<file path="src/rtl/display_scan_ctrl_pkg.sv">
// Shared types and helpers for the multiplexed seven-segment scan sequencer.
package display_scan_ctrl_pkg;

  typedef enum logic [1:0] {
    IDLE,
    GAP,
    ON
  } scan_state_e;

  localparam logic [3:0] DIG_OFF = 4'b1111;

  // Next enabled digit after cur, searching upward modulo 4; returns cur when no other digit is enabled.
  function automatic logic [1:0] next_enabled(input logic [3:0] mask, input logic [1:0] cur);
    logic [1:0] idx;
    next_enabled = cur;
    for (int i = 3; i >= 1; i--) begin
      idx = cur + 2'(i);
      if (mask[idx]) next_enabled = idx;
    end
  endfunction

endpackage

</file>
<file path="src/rtl/display_scan_ctrl_step_sync.sv">
// Two-flop synchroniser for an asynchronous panel button with a one-cycle rising-edge pulse.
module step_sync (
  input  logic clk,
  input  logic rst_n,
  input  logic btn,
  output logic rise
);

  logic [2:0] sync_q;

  always_ff @(posedge clk) begin
    if (!rst_n) sync_q <= '0;
    else        sync_q <= {sync_q[1:0], btn};
  end

  assign rise = sync_q[1] & ~sync_q[2];

endmodule

</file>
<file path="src/rtl/display_scan_ctrl.sv">
// Time-multiplexed scan of a 4-digit display with blanking gaps, skip mask, blinking and manual stepping.
module display_scan_ctrl
  import display_scan_ctrl_pkg::*;
#(
  parameter int DWELL_CYC    = 12500,
  parameter int BLANK_CYC    = 250,
  parameter int BLINK_FRAMES = 250
) (
  input  logic       Clk,
  input  logic       Rst_n,
  input  logic [3:0] DigitMask,
  input  logic [3:0] BlinkMask,
  input  logic       Manual,
  input  logic       Step,
  output logic [1:0] Sel,
  output logic [3:0] Dig_n,
  output logic       Blank,
  output logic       FrameTick
);

  localparam int TMAX = (DWELL_CYC > BLANK_CYC) ? DWELL_CYC : BLANK_CYC;
  localparam int TW   = $clog2(TMAX + 1);
  localparam int FW   = $clog2(BLINK_FRAMES + 1);
  localparam logic [TW-1:0] DWELL_LAST = TW'(DWELL_CYC - 1);
  localparam logic [TW-1:0] BLANK_LAST = TW'(BLANK_CYC - 1);
  localparam logic [FW-1:0] FRAME_LAST = FW'(BLINK_FRAMES - 1);

  scan_state_e   state, state_nx;
  logic [TW-1:0] timer, timer_nx;
  logic [FW-1:0] frame_cnt, frame_nx;
  logic [1:0]    sel_nx;
  logic [3:0]    dig_nx;
  logic          phase, phase_nx;
  logic          advance, tick_nx, step_rise;

  step_sync u_step_sync (
    .clk  (Clk),
    .rst_n(Rst_n),
    .btn  (Step),
    .rise (step_rise)
  );

  always_comb begin
    state_nx = state;
    sel_nx   = Sel;
    timer_nx = timer;
    advance  = 1'b0;
    if (DigitMask == 4'b0000) begin
      state_nx = IDLE;
      timer_nx = '0;
    end else begin
      case (state)
        IDLE: begin
          sel_nx   = next_enabled(DigitMask, 2'd3);
          state_nx = GAP;
          timer_nx = '0;
        end
        GAP: begin
          if (timer == BLANK_LAST) begin
            state_nx = ON;
            timer_nx = '0;
          end else begin
            timer_nx = timer + TW'(1);
          end
        end
        ON: begin
          // A digit dropped from the mask ends its slot at once; manual mode holds the timer at zero.
          if (!DigitMask[Sel]) begin
            advance = 1'b1;
          end else if (Manual) begin
            timer_nx = '0;
            advance  = step_rise;
          end else if (timer == DWELL_LAST) begin
            advance = 1'b1;
          end else begin
            timer_nx = timer + TW'(1);
          end
        end
        default: state_nx = IDLE;
      endcase
    end

    if (advance) begin
      sel_nx   = next_enabled(DigitMask, Sel);
      state_nx = GAP;
      timer_nx = '0;
    end

    tick_nx  = advance && (sel_nx <= Sel);
    frame_nx = frame_cnt;
    phase_nx = phase;
    if (tick_nx) begin
      if (frame_cnt == FRAME_LAST) begin
        frame_nx = '0;
        phase_nx = ~phase;
      end else begin
        frame_nx = frame_cnt + FW'(1);
      end
    end

    dig_nx = DIG_OFF;
    if (state_nx == ON && !(BlinkMask[sel_nx] && phase_nx)) dig_nx[sel_nx] = 1'b0;
  end

  always_ff @(posedge Clk) begin
    if (!Rst_n) begin
      state     <= IDLE;
      Sel       <= '0;
      timer     <= '0;
      frame_cnt <= '0;
      phase     <= 1'b0;
      Dig_n     <= DIG_OFF;
      Blank     <= 1'b1;
      FrameTick <= 1'b0;
    end else begin
      state     <= state_nx;
      Sel       <= sel_nx;
      timer     <= timer_nx;
      frame_cnt <= frame_nx;
      phase     <= phase_nx;
      Dig_n     <= dig_nx;
      Blank     <= (state_nx != ON);
      FrameTick <= tick_nx;
    end
  end

endmodule

</file>
<file path="config.mk">
export PLATFORM = ihp-sg13g2
export DESIGN_NAME = display_scan_ctrl
export DESIGN_NICKNAME = d
export VERILOG_FILES = /design/src/rtl/display_scan_ctrl_pkg.sv /design/src/rtl/display_scan_ctrl_step_sync.sv /design/src/rtl/display_scan_ctrl.sv
export SDC_FILE = /design/constraint.sdc
export NUM_CORES = 1
export LEC_CHECK = 0
export ABC_AREA = 1
export BUFFER_PORTS_ARGS = -buffer_cell sg13g2_buf_4
export CORE_MARGIN = 22
export CORE_UTILIZATION = 60
export CTS_CLUSTER_DIAMETER = 120
export CTS_CLUSTER_SIZE = 8
export DETAILED_ROUTE_END_ITERATION = 12
export HOLD_SLACK_MARGIN = 0.05
export PLACE_DENSITY = 0.91
export SETUP_SLACK_MARGIN = 0.4
export SLEW_MARGIN = 40
export SYNTH_ARGS = -nofsm -noshare
export SYNTH_HDL_FRONTEND = slang
export SYNTH_SLANG_ARGS = --single-unit
</file>
<file path="constraint.sdc">
create_clock -name Clk -period 3.1 [get_ports Clk]
set_input_delay 0.31 -clock Clk [delete_from_list [all_inputs] [get_ports Clk]]
set_output_delay 0.31 -clock Clk [all_outputs]
set_load 0.01 [all_outputs]
</file>
Word-level counts from Yosys, hierarchy flattened:

Cells that the tools add are included.

* register bits after elaboration: 36
* bits in latches: 0
* bits in writable memories: 0
* memory bits (read-only): 0
* input port bits: 12
* output and inout bits: 8
* word-level logic and storage cells: 84
* memories: 0

* add/subtract/negate cells: 5
* multipliers: 0
* divide/modulo/power cells: 0
* order comparisons: 7
* equality and inequality tests: 9
* shift-type cells: 0
* multiplexer cells: 38
* bitwise logic cells: 5
* reduce and logical (&&, ||, !) cells: 11

Operator list (count)
* 14-bit two-way mux: 4
* 14-bit case mux with 3 select lines: 1
* 2-bit two-way mux: 11
* 2-bit by 3-bit less-than comparator with 1-bit output (second input constant): 5
* 14-bit by 1-bit adder with 14-bit output (second input constant): 1
* 14-bit == test (second input constant): 1
* 14-bit by 8-bit == test with 1-bit output (second input constant): 1
* 1-bit two-way mux: 14
* 1-bit binary-select mux with 2-bit select: 5
* 8-bit by 1-bit adder with 8-bit output (second input constant): 1
* 8-bit == test (second input constant): 1
* 8-bit two-way mux: 1
* 2-bit case mux with 3 select lines: 1
* 2-bit adder (second input constant): 2
* 2-bit == test (second input constant): 2
* 1-bit logical AND: 4
* 4-bit logical NOT: 1
* 2-bit inequality test (second input constant): 2
* 4-bit NOT: 1
* 3-bit inequality test (second input constant): 1
* 1-bit NOT: 3
* 3-bit AND reduction: 1
* 3-bit nonzero test: 1
* 3-bit OR reduction: 1
* 9 further kinds: 9

Longest topological paths before layout:

Gate-level depths: netlist (run 1).

* depth in word-level cells: 14
* mapped depth: 19
* depth with buffers taken out: 18

Hierarchy:

A second synthesis (run 1) with hierarchy kept.

* cell total of the unflattened synthesis: 288
* area, all modules: 3935.2 um^2

Modules (own cells, without submodules)
* display_scan_ctrl: instances 1, cells an instance 276, area each 3710.3 um^2, seq. area each 1616.6 um^2
* step_sync: instances 1, cells an instance 12, area each 225.0 um^2, seq. area each 147.0 um^2

Worst setup path after synthesis (run 1):

OpenSTA, ideal clock, no wires.

* path kind: in2reg
* start point: input port Manual
* end point: register frame_cnt[7]
* setup time: 0.119 ns
* arrival: 1.271 ns
* data required time: 2.981 ns
* setup slack: 1.710 ns
* stages on the path: 13
* path buffers: 0
* cell sequence: nand3b_1 > nor2_1 > nand2_2 > nand3_1 > nand2_2 > nand2_2 > nand3_1 > nor2b_1 > nor2b_2 > inv_4 > nor3_2 > xnor2_1 > nor2_1

* word-level cells in the longest chain between the ends: 7

RTL lines
* start: declaration: line display_scan_ctrl.sv:13 `input logic Manual,`
* 1-bit two-way mux *: line display_scan_ctrl.sv:70 `end else if (Manual) begin`
* 1-bit two-way mux *: line display_scan_ctrl.sv:68 `if (!DigitMask[Sel]) begin`
* 1-bit two-way mux *: line display_scan_ctrl.sv:52 `case (state)`
* 1-bit two-way mux *: line display_scan_ctrl.sv:48 `if (DigitMask == 4'b0000) begin`
* 2-bit two-way mux: line display_scan_ctrl.sv:83 `if (advance) begin`
* 2-bit less-or-equal comparator: line display_scan_ctrl.sv:89 `tick_nx = advance && (sel_nx <= Sel);`
* 1-bit logical AND *: line display_scan_ctrl.sv:89
* end signal: assignment: line display_scan_ctrl.sv:119 `frame_cnt <= frame_nx;`
* end: declaration: line display_scan_ctrl.sv:30 `logic [FW-1:0] frame_cnt, frame_nx;`

Every way passes the cells marked *; elsewhere a longest branch is shown, timed or not.
A chain may end at the register's enable or synchronous reset.

Worst setup path in the final report (run 1):

* start point: register Sel[0]
* end point: register frame_cnt[1]

* word-level cells in the longest chain between the ends: 9
* elaborated cells on any way between the ends: 22
* those cells by class: add/sub (3); order compare (1); mux (17); reduce/logical (1)

RTL lines
* start: declaration: line display_scan_ctrl.sv:15 `output logic [1:0] Sel,`
* start signal: assignment: line display_scan_ctrl.sv:117 `Sel <= sel_nx;`
* 2-bit adder: line display_scan_ctrl_pkg.sv:17 `idx = cur + 2'(i);`
* 1-bit binary-select mux with 2-bit select: line display_scan_ctrl_pkg.sv:18 `if (mask[idx]) next_enabled = idx;`
* 1-bit two-way mux (not written as such): line display_scan_ctrl_pkg.sv:18
* 2-bit two-way mux (3 in a row): line display_scan_ctrl_pkg.sv:18
* 2-bit two-way mux: line display_scan_ctrl.sv:83
* 2-bit less-or-equal comparator: line display_scan_ctrl.sv:89
* 1-bit logical AND *: line display_scan_ctrl.sv:89

Every way passes the cells marked *; elsewhere a longest branch is shown, timed or not. The select of a mux whose other input is x is not followed.

==> flow_metrics.env, run 1 <==
export IMPL_ios=20
export IMPL_synth_ff_type="dfrbpq_1"
export IMPL_crit_slowest_cell="buf_1"
export IMPL_endpoint_kind="flop"
export IMPL_placed_area_sq_mm=0.00436
export IMPL_crit_fanout=8
export IMPL_cp_start_kind="flop"
export IMPL_ir_worst_vdd_v=0.00138
export IMPL_crit_top_cell="nand2_2"
export IMPL_final_area_sq_mm=0.00451
export IMPL_cts_buffer_depth=2
export IMPL_ys_types=27
export IMPL_slew_headroom=0.884
export IMPL_drc_errors=0
export IMPL_postRouteAntennaNets=0
export IMPL_gp_congestion=0.519
export IMPL_wl_per_cell_um=19.1
export IMPL_syn_inst=283
export IMPL_critPathTopFamily="simple AND/OR/NAND/NOR gates"
export IMPL_wl_um=6680
export IMPL_hold_viol_final=0
export IMPL_finalSetupViolCount=0
export IMPL_worstPathCellList="buf_1 > nand2_1 > nand2_2 > nand2_2 > nand2_2 > nand3_1 > nand2_2 > inv_2 > nand2_2 > nand2_2 > nor2_1 > nand2_1 > nand3_1 > nand2_2 > nor3_1"
export IMPL_grt_start_max_net_pins=9
export IMPL_cts_resized=0
export IMPL_fin_skew_ns=0.00713
export IMPL_clockRootBuffer="buf_4"
export IMPL_yosysSeqAreaShare=0.458
export IMPL_diodes=0
export IMPL_p_leak_nw=133
export IMPL_antenna_found_initial=0
export IMPL_placement_io_buffers=19
export IMPL_rsz0062_at_grt="false"
export IMPL_numCtsBuffers=9
export IMPL_cts_setup_buffers=0
export IMPL_synth_warnings=1
export IMPL_critPathKind="reg2reg"
export IMPL_area_growth_pct=17.3
export IMPL_insertion_delay_ns=0.22
export IMPL_layout_commonest_cell="nand2_1"
export IMPL_p_int_mw=0.765
export IMPL_nets=360
export IMPL_synth_comb_area_leader="simple AND/OR/NAND/NOR gates"
export IMPL_grt_pass1_vias=1833
export IMPL_fanout_violations=0
export IMPL_synth_seq_cells=36
export IMPL_worst_slew_pin_slew_ns=0.291
export IMPL_die_w_um=124
export IMPL_required_ns=3.17
export IMPL_grt_pass1_wl_um=11200
export IMPL_combinationalPowerShare=0.089
export IMPL_synth_xor_area_share=0.00754
export IMPL_final_max_slew_viol_count=0
export IMPL_synth_area_leaders="dfrbpq_1 (46%), nand2_1 (9.8%), nor2_1 (8.1%), inv_1 (5.5%), nand2_2 (5.1%)"
export IMPL_initial_core_util=0.608
export IMPL_layout_common_cells="nand2_1 (52), inv_1 (43), nor2_1 (43), dfrbpq_1 (36), tiehi (36)"
export IMPL_cts_tree="built"
export IMPL_synth_compound_area_frac=0.0589
export IMPL_post_route_min_period_ns=1.79
export IMPL_grt_total_usage=0.0648
export IMPL_cts_htree_levels=3
export IMPL_firstDrtPassIters=4
export IMPL_maxCapViolCount=0
export IMPL_switching_power_mw=0.160
export IMPL_drt_iter0_drc=171
export IMPL_drive_above_1_share=0.171
export IMPL_critPathArrivalTime_ns=1.87
export IMPL_yosysTopAreaCellShare=0.458
export IMPL_dp_hpwl_um=5190
export IMPL_vias=1950
export IMPL_powerDensity_mw_per_mm2=205
export IMPL_yosysTopAreaCell="dfrbpq_1"
export IMPL_finalSetupTns_ns=0
export IMPL_tap_cells=0
export IMPL_syn_area_sq_mm=0.00385
export IMPL_die_area_sq_mm=0.0154
export IMPL_critPathMaxStageDelay_ns=0.22
export IMPL_synthSimpleGateAreaFrac=0.399
export IMPL_path_buf_inv=2
export IMPL_p_sw_frac=0.173
export IMPL_vias_per_cell=5.57
export IMPL_coreArea_sq_mm=0.00633
export IMPL_status="completed"
export IMPL_grt_ovfl_total=0
export IMPL_syn_area_per_cell_sq_um=13.6
export IMPL_fin_crit_sh=0.578
export IMPL_hold_path_class="in2reg"
export IMPL_fmaxAchievable_ghz=0.558
export IMPL_postCtsHoldBufs=0
export IMPL_final_core_util=0.714
export IMPL_fp_row_count=21
export IMPL_synthMuxAreaShare=0
export IMPL_clockPowerShare=0.232
export IMPL_cts_reportedPaths_clkPinSlew_ns=0.04
export IMPL_p_seq_frac=0.679
export IMPL_fp_dieH_um=124
export IMPL_clkSinkCount=36
[cell type report]
type,count,area (sq um)
multi-input combinational,201,1790
sequential,36,1760
clock buffer,9,131
tie,36,261
fill,314,1810
timing repair buffer,21,290
inverter,43,256
clock inverter,4,21.8
[state kept, by name, indices dropped and copies added (netlist names)]
register and count:
Blank 1, u_step_sync.sync_q 3, Sel 2, frame_cnt 8
phase 1, Dig_n 4, FrameTick 1, state 2
timer 14
[kinds of logic (layout without fill, tap and decap cells)]
| kind of cell | after synthesis | count (layout) |
|---|---|---|
| XOR/XNOR | 2 | 2 |
| flip-flops | 36 | 36 |
| AO/OA/AOI/OAI | 22 | 22 |
| buffers and inverters | 45 | 77 |
| AND/OR/NAND/NOR | 177 | 177 |
| other | 1 | 36 |
[cell usage after synthesis (5+ instances only)]
| cell type | number |
|---|---|
| inv_1 | 39 |
| dfrbpq_1 | 36 |
| nor3_1 | 18 |
| a22oi_1 | 6 |
| a21oi_1 | 8 |
| nand2_2 | 18 |
| nand2_1 | 52 |
| nor2_1 | 43 |
| nor2b_1 | 8 |
| o21ai_1 | 5 |
| nand3_1 | 16 |
[path summary, 6_finish.rpt]
kind                            slack (ns)                  start                    end  cells after the start
worst max-delay path                  1.31                 Sel[0]           frame_cnt[1]                     15
worst max register to register        1.31                 Sel[0]           frame_cnt[1]                     15
worst min-delay path                  0.23                   Step  u_step_sync.sync_q[0]                      3
worst min register to register        0.26  u_step_sync.sync_q[0]  u_step_sync.sync_q[1]                      2
[power by group through the flow]
stage,logic [mW],clock network (mW),registers (mW)
6_report,0.0827,0.215,0.628
5_1_grt,0.0929,0.240,0.628
4_1_cts,0.0804,0.222,0.628
3_5_place_dp,0.0793,0,0.635
3_3_place_gp,0.0770,0,0.635
2_1_floorplan,0.0577,0,0.635
[per-stage QoR]
stage / power [mW] / setup slack (ns) / cells / hold WS [ns]
detailed placement: 0.715 / 1.37 / 337 / 0.258
global placement: 0.712 / 1.46 / 337 / 0.251
CTS: 0.930 / 1.30 / 350 / 0.222
floorplan: 0.692 / 1.71 / 318 / 0.239
global route: 0.961 / 1.10 / 350 / 0.205
finish: 0.926 / 1.31 / 350 / 0.233
[worst register-to-register path: cells and delay by family, from the launching register on]
family,cells,stage delay (ns)
simple gates,13,1.17
buf+inv,2,0.28
flops,1,0.21
[routing by layer]
layer	global-route usage	part of all wire	vias up	routed length [um]
Metal1	-	-	1034	-
Metal2	0.184	0.58	839	3860
Metal3	0.0836	0.36	77	2390
Metal4	0.00550	0.064	0	429
Metal5	0	0	-	0
(Power assumes the default switching activity.)
==> run 2, diff against run 1 <==
--- a/config.mk
+++ b/config.mk
@@ -5,15 +5,16 @@
 export SDC_FILE = /design/constraint.sdc
 export NUM_CORES = 1
 export LEC_CHECK = 0
-export ABC_AREA = 1
+export ABC_AREA = 0
 export BUFFER_PORTS_ARGS = -buffer_cell sg13g2_buf_4
+export CORE_ASPECT_RATIO = 1.75
 export CORE_MARGIN = 22
-export CORE_UTILIZATION = 60
+export CORE_UTILIZATION = 54
 export CTS_CLUSTER_DIAMETER = 120
 export CTS_CLUSTER_SIZE = 8
 export DETAILED_ROUTE_END_ITERATION = 12
 export HOLD_SLACK_MARGIN = 0.05
-export PLACE_DENSITY = 0.91
+export PLACE_DENSITY = 0.87
 export SETUP_SLACK_MARGIN = 0.4
 export SLEW_MARGIN = 40
 export SYNTH_ARGS = -nofsm -noshare
==> constraint.sdc (replaced) <==
create_clock -name Clk -period 1.5 [get_ports Clk]
set_input_delay 0.15 -clock Clk [delete_from_list [all_inputs] [get_ports Clk]]
set_output_delay 0.15 -clock Clk [all_outputs]
set_load 0.01 [all_outputs]
==> flow_metrics.env, run 2 <==
export IMPL_cts_htree_levels=3
export IMPL_syn_inst=283
export IMPL_hold_viol_final=0
export IMPL_critPathArrivalTime_ns=1.51
export IMPL_diodes=0
export IMPL_numCtsBuffers=9
export IMPL_finalSetupTns_ns=0
export IMPL_synth_most_common_cell="dfrbpq_1"
export IMPL_wl_per_cell_um=20.8
export IMPL_coreArea_sq_mm=0.00740
export IMPL_fp_dieH_um=159
export IMPL_p_leak_nw=162
export IMPL_area_growth_pct=28.9
export IMPL_hold_path_class="in2reg"
export IMPL_cts_reportedPaths_clkPinSlew_ns=0.04
export IMPL_fin_skew_ns=0.00876
export IMPL_fanout_violations=0
export IMPL_largest_reg_flops=14
export IMPL_total_power_mw=1.95
export IMPL_vias=2414
export IMPL_endpoint_kind="flop"
export IMPL_die_w_um=110
export IMPL_dp_hpwl_um=5920
export IMPL_tap_cells=0
export IMPL_grt_start_max_net_pins=9
export IMPL_clkSinkCount=36
export IMPL_top_register="timer"
export IMPL_die_area_sq_mm=0.0175
export IMPL_grt_total_usage=0.0663
export IMPL_nets=402
export IMPL_placed_area_sq_mm=0.00468
export IMPL_placement_io_buffers=19
export IMPL_crit_fanout=6
export IMPL_yosysSeqAreaShare=0.431
export IMPL_drive_above_1_share=0.185
export IMPL_yosysTopAreaCell="dfrbpq_1"
export IMPL_hold_ws_ns=0.151
export IMPL_yosys_top_cells_count="dfrbpq_1 (36), nor2_1 (29), a21oi_1 (28)"
export IMPL_clockRootBuffer="buf_4"
export IMPL_cts_tree="built"
export IMPL_fmaxAchievable_ghz=0.702
export IMPL_rsz0062_at_grt="true"
export IMPL_syn_area_per_cell_sq_um=14.4
export IMPL_synth_warnings=1
export IMPL_maxCapViolCount=0
export IMPL_required_ns=1.59
export IMPL_grt_pass1_wl_um=12900
export IMPL_ys_types=29
export IMPL_synth_ff_type="dfrbpq_1"
export IMPL_syn_area_sq_mm=0.00409
export IMPL_critPathKind="reg2reg"
export IMPL_top_regs="timer x14, frame_cnt x8, Dig_n x4"
export IMPL_synth_seq_cells=36
export IMPL_initial_core_util=0.552
export IMPL_final_max_slew_viol_count=0
export IMPL_fin_crit_sh=0.950
export IMPL_firstDrtPassIters=4
export IMPL_cts_buffer_depth=2
export IMPL_layout_commonest_cell="buf_1"
export IMPL_layout_common_cells="buf_1 (45), tiehi (36), buf_4 (30), dfrbpq_1 (28), o21ai_1 (27)"
export IMPL_grt_ovfl_total=0
export IMPL_drc_errors=0
export IMPL_drt_iter0_drc=175
export IMPL_vias_per_cell=6.11
export IMPL_synth_area_leaders="dfrbpq_1 (43%), a21oi_1 (6.2%), o21ai_1 (6.0%), nor2_1 (5.1%), nand4_1 (5.1%)"
export IMPL_wl_um=8230
export IMPL_slew_headroom=0.909
export IMPL_yosysTopAreaCellShare=0.431
export IMPL_fp_row_count=30
export IMPL_ir_worst_vdd_v=0.00479
export IMPL_powerDensity_mw_per_mm2=371
export IMPL_insertion_delay_ns=0.23
export IMPL_postRouteAntennaNets=0
export IMPL_post_route_min_period_ns=1.42
export IMPL_grt_pass1_vias=2084
export IMPL_ios=20
export IMPL_status="completed"
export IMPL_cp_start_kind="flop"
export IMPL_gp_congestion=0.488
export IMPL_worst_slew_pin_slew_ns=0.228
export IMPL_finalSetupViolCount=0
export IMPL_antenna_found_initial=0
export IMPL_final_area_sq_mm=0.00527
[run 2: cell types whose count changed in the layout (fill, tap and decap cells not counted), moves of 9 or more]
cell      previous run  this run
buf_1                2        45
nand2_1             52        13
o21ai_1              5        27
nor2_1              43        23
inv_1               43        26
nand4_1              4        19
nor3_1              18         3
and2_1               0        14
nand2_2             18         4
a21oi_1              8        21
nand3_1             16         6
nand2b_1             1        10
[run 2: layout make-up]
type,instances,area (sq um)
Fill cell,354,2130
Clock buffer,12,152
Sequential cell,36,1780
Clock inverter,4,21.8
Timing Repair Buffer,73,751
Multi-Input combinational cell,212,2180
Inverter,22,120
Tie cell,36,261
[run 2: cells by family after synthesis]
kind of cell / after synthesis / synth area share
muxes: 2 / 0.00888
DFF: 36 / 0.431
buffers and inverters: 34 / 0.0564
AOI/OAI and AO/OA: 74 / 0.182
xor gates and xnor gates: 5 / 0.0178
other: 1 / 0.00178
and+or+nand+nor: 131 / 0.302
[run 2: where the power goes]
part           internal, mW  switching, mW
logic                0.0723         0.0965
registers              1.29        0.00690
clock network         0.250          0.239
[run 2: timing repair]
item,CTS,global route
hold buffers,0,1
setup endpoints to repair,33,33
setup buffers,19,14
hold endpoints to repair,0,1
resized for setup,13,22
pin swaps,40,18
[run 2: worst paths after layout]
kind                         startpoint                     to  slack (ns)  cells after the start
setup / recovery               state[1]           frame_cnt[6]        0.08                      8
hold / removal             BlinkMask[0]               Dig_n[0]        0.15                      3
setup reg to reg               state[1]           frame_cnt[6]        0.08                      8
hold reg to reg   u_step_sync.sync_q[0]  u_step_sync.sync_q[1]        0.29                      1
[run 2: routing by layer]
layer | routed length, um | GRT usage | up-vias
Metal1 | - | - | 1215
Metal2 | 4660 | 0.208 | 1057
Metal3 | 2700 | 0.0740 | 142
Metal4 | 872 | 0.000822 | 0
Metal5 | 0 | 0 | -
[run 2: through the flow]
stage | util | setup WS (ns) | instances
3_3_place_gp | 0.633 | 0.111 | 345
5_1_grt | 0.712 | -0.00122 | 395
3_5_place_dp | 0.633 | 0.0523 | 345
2_1_floorplan | - | 0.201 | 318
4_1_cts | 0.679 | 0.0857 | 380
6_report | 0.712 | 0.0757 | 395
[run 2: worst max-delay path, cell delays in order, from the launching register on]
cell	delay, ns
dfrbpq_1	0.22
or2_1	0.17
o21ai_1	0.17
o21ai_1	0.14
a221oi_1	0.17
buf_4	0.16
buf_8	0.08
nand2b_1	0.05
a221oi_1	0.13
